[config.mk]
export PLATFORM = asap7
export DESIGN_NAME = seg7_scan_driver_flat
export DESIGN_NICKNAME = d
export VERILOG_FILES = /design/src/rtl/seg7_scan_driver_if.sv /design/src/rtl/seg7_scan_driver.sv /design/src/flat_wrapper.sv
export SDC_FILE = /design/constraint.sdc
export NUM_CORES = 1
export LEC_CHECK = 0
export ABC_CLOCK_PERIOD_IN_PS = 640
export CAP_MARGIN = 10
export CORE_UTILIZATION = 40
export CORNER = TC
export DETAILED_ROUTE_END_ITERATION = 10
export DONT_BUFFER_PORTS = 1
export HOLD_SLACK_MARGIN = 10.0
export MAX_ROUTING_LAYER = M5
export PLACE_DENSITY_LB_ADDON = 0.25
export SYNTH_ARGS = -nofsm -noshare
export SYNTH_HDL_FRONTEND = slang
export SYNTH_SLANG_ARGS = --single-unit
[constraint.sdc]
# times in ps, capacitances in fF
create_clock -name clk -period 640 [get_ports clk]
set_input_delay 192 -clock clk [delete_from_list [all_inputs] [get_ports clk]]
set_output_delay 192 -clock clk [all_outputs]
set_load 5 [all_outputs]
[src/rtl/seg7_scan_driver_if.sv]
// Display-side bundle between the display mux (master) and the
// seven-segment scan driver (slave).
interface seg7_scan_driver_if;
    logic [15:0] inData;
    logic        inBlankZero;
    logic        inEnable;
    logic [6:0]  outSeg;
    logic [3:0]  outAnode;
    logic        outFrame;

    modport master (
        output inData, inBlankZero, inEnable,
        input  outSeg, outAnode, outFrame
    );

    modport slave (
        input  inData, inBlankZero, inEnable,
        output outSeg, outAnode, outFrame
    );
endinterface

[src/rtl/seg7_scan_driver.sv]
// Time-multiplexed 4-digit hex seven-segment driver. The display value is
// snapshotted once per frame so a scan never tears; one digit is lit per
// refresh slot. Segment and anode pins are active-low and registered.
module seg7_scan_driver #(
    parameter int REFRESH_DIV = 50000,
    parameter int DIV_WIDTH   = 16
) (
    input  logic                clk,
    input  logic                rst_n,
    seg7_scan_driver_if.slave   bus
);

    localparam logic [DIV_WIDTH-1:0] DIV_LAST = DIV_WIDTH'(REFRESH_DIV - 1);

    logic [DIV_WIDTH-1:0] div_cnt_q, div_cnt_d;
    logic [1:0]           digit_idx_q, digit_idx_d;
    logic [15:0]          snap_q, snap_d;
    logic [6:0]           seg_q, seg_d;
    logic [3:0]           anode_q, anode_d;
    logic                 frame_q, frame_d;

    logic                 tick;
    logic                 upper_zero;
    logic                 lit;
    logic [3:0]           nibble;

    // Active-low abcdefg pattern for one hex digit.
    function automatic logic [6:0] decode_hex(input logic [3:0] value);
        logic [6:0] pattern;
        unique case (value)
            4'h0: pattern = 7'b0000001;
            4'h1: pattern = 7'b1001111;
            4'h2: pattern = 7'b0010010;
            4'h3: pattern = 7'b0000110;
            4'h4: pattern = 7'b1001100;
            4'h5: pattern = 7'b0100100;
            4'h6: pattern = 7'b0100000;
            4'h7: pattern = 7'b0001111;
            4'h8: pattern = 7'b0000000;
            4'h9: pattern = 7'b0000100;
            4'hA: pattern = 7'b0001000;
            4'hB: pattern = 7'b1100000;
            4'hC: pattern = 7'b0110001;
            4'hD: pattern = 7'b1000010;
            4'hE: pattern = 7'b0110000;
            default: pattern = 7'b0111000;
        endcase
        return pattern;
    endfunction

    // Prescaler, digit sequencing and frame snapshot; digit 3 wrapping to 0
    // is the frame boundary where the mux value is captured.
    always_comb begin
        tick        = (div_cnt_q == DIV_LAST);
        div_cnt_d   = tick ? '0 : div_cnt_q + DIV_WIDTH'(1);
        frame_d     = tick && (digit_idx_q == 2'd3);
        digit_idx_d = tick ? digit_idx_q + 2'd1 : digit_idx_q;
        snap_d      = frame_d ? bus.inData : snap_q;
    end

    // Leading-zero test: the current digit is blankable when it and every
    // more significant nibble are zero; digit 0 always stays lit.
    always_comb begin
        upper_zero = 1'b0;
        unique case (digit_idx_q)
            2'd0:    upper_zero = 1'b0;
            2'd1:    upper_zero = (snap_q[15:4] == 12'h000);
            2'd2:    upper_zero = (snap_q[15:8] == 8'h00);
            default: upper_zero = (snap_q[15:12] == 4'h0);
        endcase
    end

    // Pin values for the digit currently selected; enable and blanking act
    // straight into the output registers without being snapshotted.
    always_comb begin
        nibble  = snap_q[{digit_idx_q, 2'b00} +: 4];
        lit     = bus.inEnable && !(bus.inBlankZero && upper_zero);
        anode_d = lit ? ~(4'b0001 << digit_idx_q) : 4'b1111;
        seg_d   = lit ? decode_hex(nibble) : 7'b1111111;
    end

    // State and output registers; reset parks the scan on digit 3 so the
    // first tick is a frame boundary.
    always_ff @(posedge clk or negedge rst_n) begin
        if (!rst_n) begin
            div_cnt_q   <= '0;
            digit_idx_q <= 2'd3;
            snap_q      <= 16'h0000;
            seg_q       <= 7'b1111111;
            anode_q     <= 4'b1111;
            frame_q     <= 1'b0;
        end else begin
            div_cnt_q   <= div_cnt_d;
            digit_idx_q <= digit_idx_d;
            snap_q      <= snap_d;
            seg_q       <= seg_d;
            anode_q     <= anode_d;
            frame_q     <= frame_d;
        end
    end

    assign bus.outSeg   = seg_q;
    assign bus.outAnode = anode_q;
    assign bus.outFrame = frame_q;

endmodule

[src/flat_wrapper.sv]
// flat-port wrapper written by rule: the top's interface ports become plain ports
module seg7_scan_driver_flat 
#(
    parameter int REFRESH_DIV = 50000,
    parameter int DIV_WIDTH   = 16
)
  (clk, rst_n, bus_inData, bus_inBlankZero, bus_inEnable, bus_outSeg, bus_outAnode, bus_outFrame);
  seg7_scan_driver_if bus_i ();
  input  logic clk;
  input  logic rst_n;
  input wire logic [$bits(bus_i.inData)-1:0] bus_inData;
  input wire logic [$bits(bus_i.inBlankZero)-1:0] bus_inBlankZero;
  input wire logic [$bits(bus_i.inEnable)-1:0] bus_inEnable;
  output wire logic [$bits(bus_i.outSeg)-1:0] bus_outSeg;
  output wire logic [$bits(bus_i.outAnode)-1:0] bus_outAnode;
  output wire logic [$bits(bus_i.outFrame)-1:0] bus_outFrame;
  assign bus_i.inData = bus_inData;
  assign bus_i.inBlankZero = bus_inBlankZero;
  assign bus_i.inEnable = bus_inEnable;
  assign bus_outSeg = bus_i.outSeg;
  assign bus_outAnode = bus_i.outAnode;
  assign bus_outFrame = bus_i.outFrame;
  seg7_scan_driver #(.REFRESH_DIV(REFRESH_DIV), .DIV_WIDTH(DIV_WIDTH)) u_core (.clk(clk), .rst_n(rst_n), .bus(bus_i));
endmodule
==> metrics.cfg, run 1 <==
[detailed_routing]
num_vias = 2008
viasPerCell = 6.03
routed_wl_microns = 525
dr.pass1.iters = 3
wl_per_cell_microns = 1.58
dr.first_iter.drc_count = 52
drc_errors = 0
ant_nets = 0

[clock_network]
ctsHoldBuffers = 0
postCtsSetupBuffers = 0
cts_buffer_depth = 2
htreeDepth = 2
root_buffer = BUFx2
clock_latency_ps = 56
cts_buffers = 5
clk_pin_slew_ps = 40
cts-resized-gates = 0
cts.sinks = 46
cts_tree = done

[power_and_ir_drop]
p_leak_uw = 0.0278
vdd_ir_drop_max_v = 0.000916
power_frac_seq = 0.509
pwr-share-clk = 0.445
intPower_uw = 75.3
comb_power_share = 0.046
p_sw_uw = 29.4
p_sw_frac = 0.281
power.density_nw_per_um2 = 2690

[critical_path]
endpoint_kind = flop
cp_max_fo = 29
path_depth = 5
cp-start-kind = flop
reg2reg_depth = 5
path_common_cell = OR4x1
crit_arrival_ps = 451
worst-setup-path-type = flop to flop
slowest_stage = OR4x1
r2r-end = u_core.snap_q[12]
crit_chain = OR4x1 > OR5x1 > OR4x1 > INVx2 > AO21x1
cpPeakStageDelay_ps = 123
crit_buf_inv = 1
crit_end = u_core.snap_q[12]
r2r_slack_ps = 228
critPathTopFamily = simple AND/OR/NAND/NOR gates
crit_path_start = u_core.div_cnt_q[0]
required_ps = 680
r2r-start = u_core.div_cnt_q[0]

[job]
cap_violations = 0

[logic_synthesis]
yosys.area.top_type = DFFASRHQNx1
synth_top_area_share = 0.498
synth_cell_type_count = 32
synth.area.top_cells = DFFASRHQNx1 50%, NAND2x1 6.0%, AND2x2 4.5%, OA21x2 3.8%, AO211x2 3.3%
ys_seq_area_frac = 0.498
netlist_area_sq_um = 35.0
synth.avg_cell_area_sq_um = 0.158
ys_ff_latch = 46
syn_inst = 221
yosysWarnings = 1

[grt]
grt_usage = 0.0692
grt_pass1_wl_microns = 853
grt_overflow = 0
grt_max_degree = 47
grt_pass1_vias = 1844

[place]
placed_cell_area_sq_um = 38.2
pre_cts_slack_ps = 235
gp_congestion = 0.569
portBuffers = 0
hpwl_microns = 391
post-place-cells = 325

[status]
outcome = complete, no violations

[floorplan]
chipHeight_microns = 11.4
die_area_sq_um = 129
core_area_sq_um = 85.3
start_util = 0.411
die_w_microns = 11.4
rows = 34
io_pins = 32

[timing]
setup_tns_ps = 0
fin_ws_ps = 228
relSlewSlack = 0.240
worst_clock_skew_ps = 6.90
fmax_mhz = 2430
grt_setup_unrepaired = false
hold_ws_ps = 59.4
fin_crit_sh = 0.643
fin_crit_ps = 412
worstMarginPinSlew_ps = 243
final-hold-violation-count = 0
setup_viol = 0
slew_viol_final = 0

[layout]
num_antenna_cells = 0
area_delta_synth_final_pct = 11.3
stdcell_count = 333
nets = 284
drive_gt1_frac = 0.260
fin_area_sq_um = 39.0

[worst_hold_path]
hp-class = flop to flop

## flip-flops by register name, indices dropped and copies added (netlist names)
name	count
u_core.div_cnt_q	16
u_core.bus.outSeg	7
u_core.bus.outAnode	4
u_core.digit_idx_q	2
u_core.bus.outFrame	1
u_core.snap_q	16
## cell usage after synthesis
library cell	number
XNOR2x2	4
INVx1	22
AO211x2	5
OA21x2	13
BUFx3	2
INVx2	1
OA211x2	6
AOI22x1	1
AO221x1	2
AND3x1	7
AO22x1	1
MAJx2	1
AND2x2	18
AND5x1	1
OR3x1	13
BUFx4f	1
NOR2x1	4
OR2x2	3
DFFASRHQNx1	46
AO21x1	11
AO31x2	3
OR5x1	2
XOR2x2	6
BUFx6f	1
NAND2x1	24
TIEHIx1	1
AND4x1	3
BUFx2	5
OR4x1	5
AOI211x1	4
OA222x2	1
OAI21x1	4
## layer usage
metal | wire [microns] | vias up | part of all wire | GRT usage
M3 | 227 | 71 | 0.43 | 0.0910
M6 | 0 | 0 | 0 | -
M4 | 55 | 12 | 0.10 | 0.0287
M2 | 228 | 1132 | 0.43 | 0.127
M7 | 0 | - | 0 | -
M1 | - | 793 | - | -
M5 | 15 | 0 | 0.029 | 0.0175
## kinds of logic (layout without fill, tap and decap cells)
| family | count (synthesis) | count (layout) | synth area share |
|---|---|---|---|
| AOI/OAI and AO/OA | 51 | 51 | 0.193 |
| buffers and inverters | 32 | 31 | 0.0521 |
| adders and majority gates | 1 | 1 | 0.00375 |
| DFF | 46 | 46 | 0.498 |
| and+or+nand+nor | 80 | 80 | 0.206 |
| other | 1 | 46 | 0.00125 |
| xor gates and xnor gates | 10 | 10 | 0.0458 |
## power by group through the flow
stage               sequential (uW)  combinational [uW]  clock (uW)
finish                         53.3                4.77        46.6
global route                   53.3                5.14        49.9
CTS                            53.3                4.73        48.0
detailed placement             55.4                4.72           0
global placement               55.4                4.73           0
floorplan                      55.4                4.62           0
## worst reg2reg max path, stage delays in order (launching register included)
cell and delay (ps):
DFFASRHQNx1 83, OR4x1 58, OR5x1 56, OR4x1 123, INVx2 50, AO21x1 27
## worst min-delay path by stage
stage	depth (start not counted)	slack (ps)	from	to
2_1_floorplan	0	57	u_core.div_cnt_q[0]	u_core.div_cnt_q[0]
3_3_place_gp	0	59	u_core.div_cnt_q[0]	u_core.div_cnt_q[0]
3_5_place_dp	0	61	u_core.div_cnt_q[0]	u_core.div_cnt_q[0]
4_1_cts	0	60	u_core.div_cnt_q[0]	u_core.div_cnt_q[0]
5_1_grt	0	62	u_core.div_cnt_q[0]	u_core.div_cnt_q[0]
6_report	0	59	u_core.div_cnt_q[0]	u_core.div_cnt_q[0]
## area by class of cell
class                   count  area [sq um]
clock buffers               8         0.816
fillers                   458          46.3
inverters                  23          1.02
multi-input cells         142          15.7
flip-flops and latches     46          17.4
well taps                  68          1.98
tie cells                  46          2.01
## per-stage QoR
step                      total power (uW)  utilization
after floorplan                       60.0            -
after global placement                60.1        0.448
after detailed placement              60.1        0.448
after CTS                              106        0.457
after global routing                   108        0.457
final                                  105        0.457
## cells in the final DEF, fill, tap and decap left out, types with 7 or more instances in the layout
cell	netlist	layout
INVx1	22	22
OA21x2	13	13
NAND2x1	24	24
AO21x1	11	11
OR3x1	13	13
AND2x2	18	18
TIEHIx1	1	46
AND3x1	7	7
DFFASRHQNx1	46	46
Power figures use the tool's default switching activity.
==> run 2, diff against run 1 <==
--- a/config.mk
+++ b/config.mk
@@ -5,7 +5,7 @@
 export SDC_FILE = /design/constraint.sdc
 export NUM_CORES = 1
 export LEC_CHECK = 0
-export ABC_CLOCK_PERIOD_IN_PS = 640
+export ABC_CLOCK_PERIOD_IN_PS = 380
 export CAP_MARGIN = 10
 export CORE_UTILIZATION = 40
 export CORNER = TC
==> constraint.sdc (replaced) <==
# times in ps, capacitances in fF
create_clock -name clk -period 380 [get_ports clk]
set_input_delay 114 -clock clk [delete_from_list [all_inputs] [get_ports clk]]
set_output_delay 114 -clock clk [all_outputs]
set_load 5 [all_outputs]
==> run 2 against run 1 <==
Clock power rose by 68%. Global-route usage fell by 0.074 points. Via count increased by 3.9%. Setup slack got worse by 200 ps. Non-clock buffer count increased by 4. Register-to-register slack got worse by 200 ps. Clock skew down 1.1 ps. Utilization increased by 0.36 points. Routed wire length rose by 1.5%. Die area unchanged. Maximum frequency grew 17%. Flip-flop and latch count did not move.
==> metrics.cfg, run 2 (synthesis results as in run 1) <==
[critical_path]
cp-start-kind = flop
cp_max_fo = 29  ; unchanged
r2r_slack_ps = 27  ; -201 ps
r2r-start = u_core.div_cnt_q[0]
r2r-end = u_core.snap_q[14]
crit_arrival_ps = 392  ; -59 ps
required_ps = 419  ; -261 ps
reg2reg_depth = 6  ; +1
worst-setup-path-type = flop to flop
endpoint_kind = flop

[clock_network]
htreeDepth = 2  ; unchanged
cts-resized-gates = 0  ; unchanged
cts_tree = done
ctsHoldBuffers = 0  ; unchanged
root_buffer = BUFx2
cts_buffers = 5  ; unchanged
clk_pin_slew_ps = 40  ; about the same
postCtsSetupBuffers = 0  ; unchanged
cts.sinks = 46  ; unchanged
clock_latency_ps = 55  ; about the same
cts_buffer_depth = 2  ; unchanged

[detailed_routing]
drc_errors = 0  ; unchanged
wl_per_cell_microns = 1.59  ; +0.62%
dr.pass1.iters = 2  ; -1
dr.first_iter.drc_count = 61  ; +17%
num_vias = 2086  ; +3.9%
ant_nets = 0  ; unchanged
viasPerCell = 6.21  ; +3.0%
routed_wl_microns = 533  ; +1.5%

[floorplan]
io_pins = 32  ; unchanged
rows = 34  ; unchanged
chipHeight_microns = 11.4  ; unchanged
start_util = 0.411  ; unchanged
core_area_sq_um = 85.3  ; unchanged
die_area_sq_um = 129  ; unchanged
die_w_microns = 11.4  ; unchanged

[place]
portBuffers = 0  ; unchanged
post-place-cells = 329  ; +1.2%
hpwl_microns = 396  ; +1.1%
gp_congestion = 0.563  ; -1.1%

[timing]
final-hold-violation-count = 0  ; unchanged
fin_crit_ps = 353  ; -58.6 ps
slew_viol_final = 0  ; unchanged
grt_setup_unrepaired = false
setup_viol = 0  ; unchanged
relSlewSlack = 0.712  ; +0.472
fmax_mhz = 2830  ; +17%
fin_crit_sh = 0.929  ; +0.286
setup_tns_ps = 0  ; unchanged
worst_clock_skew_ps = 5.83  ; -1.07 ps
worstMarginPinSlew_ps = 92.2  ; -151 ps

[layout]
area_delta_synth_final_pct = 12.2
nFillCells = 448  ; -2.2%
drive_gt1_frac = 0.269  ; +0.00828
postLayoutCoreUtil = 0.461  ; +0.00359
num_antenna_cells = 0  ; unchanged
nets = 288  ; +1.4%
mostFrequentLayoutCells = 46 x DFFASRHQNx1, 46 x TIEHIx1, 24 x NAND2x1
stdcell_count = 336  ; +0.90%

[grt]
grt_max_degree = 47  ; unchanged
grt_pass1_wl_microns = 847  ; -0.70%
grt_overflow = 0  ; unchanged
grt_usage = 0.0685  ; -0.000738
grt_pass1_vias = 1799  ; -2.4%

[power_and_ir_drop]
power.density_nw_per_um2 = 4490  ; +67%
pwr-share-clk = 0.445  ; about the same
p_sw_frac = 0.282  ; +0.00137
p_leak_uw = 0.0287  ; +3.0%
power_frac_seq = 0.510  ; about the same
intPower_uw = 127  ; +68%
vdd_ir_drop_max_v = 0.00159  ; +73%
comb_power_share = 0.046  ; about the same
p_sw_uw = 49.7  ; +69%

[worst_hold_path]
hp-class = input port to async pin

[job]
cap_violations = 0  ; unchanged

[status]
outcome = complete, no violations

==> run 2: cell types whose count changed in the layout (fill, tap and decap cells not counted), sizes merged <==
cell	change
BUF	+3
==> run 2: worst max path at each step <==
stage,slack (ps),startpoint,endpoint,cells after the start
finish,27,u_core.div_cnt_q[0],u_core.snap_q[14],6
global route,18,u_core.div_cnt_q[0],u_core.snap_q[14],6
CTS,28,u_core.div_cnt_q[0],u_core.snap_q[14],6
detailed placement,34,u_core.div_cnt_q[0],u_core.snap_q[14],6
global placement,40,u_core.div_cnt_q[0],u_core.snap_q[6],6
floorplan,60,u_core.div_cnt_q[0],u_core.div_cnt_q[15],6
==> run 2: power by group through the flow <==
stage                     sequential (uW)  clock [uW]  combinational [uW]
after floorplan                      93.2           0                7.77
after global placement               93.2           0                7.96
after detailed placement             93.3           0                7.94
after CTS                            89.8        80.6                7.95
after global routing                 89.8        84.0                8.66
final                                89.8        78.4                8.04
==> run 2: per-stage QoR <==
stage / hold WS [ps] / setup WS [ps] / cell area (sq um) / power [uW]
2_1_floorplan: 57.4 / 60.4 / 37.0 / 101
3_3_place_gp: 58.8 / 39.6 / 38.5 / 101
3_5_place_dp: 60.0 / 34.1 / 38.5 / 101
4_1_cts: 25.8 / 28.4 / 39.3 / 178
5_1_grt: 21.3 / 17.8 / 39.3 / 182
6_report: 27.4 / 26.9 / 39.3 / 176
==> run 2: critical path, stage by stage (launching register included) <==
cell and delay, ps:
DFFASRHQNx1 83, OR4x1 58, OR5x1 56, OR4x1 40
BUFx3 44, INVx2 27, AO21x1 24
==> run 2: final cells by class <==
type                            instances  area, sq um  area share
Tie cell                               46         2.01      0.0512
Multi-Input combinational cell        142         15.7       0.400
Clock buffer                            7        0.773      0.0197
Timing Repair Buffer                    4        0.350     0.00891
Sequential cell                        46         17.4       0.444
Tap cell                               68         1.98      0.0505
Inverter                               23         1.02      0.0260
==> run 2: layer usage <==
layer | vias to the layer above | GRT usage | routed length [microns]
M7 | - | - | 0
M6 | 0 | - | 0
M5 | 0 | 0.0146 | 11
M4 | 13 | 0.0291 | 59
M3 | 94 | 0.0893 | 231
M2 | 1179 | 0.129 | 230
M1 | 800 | - | -
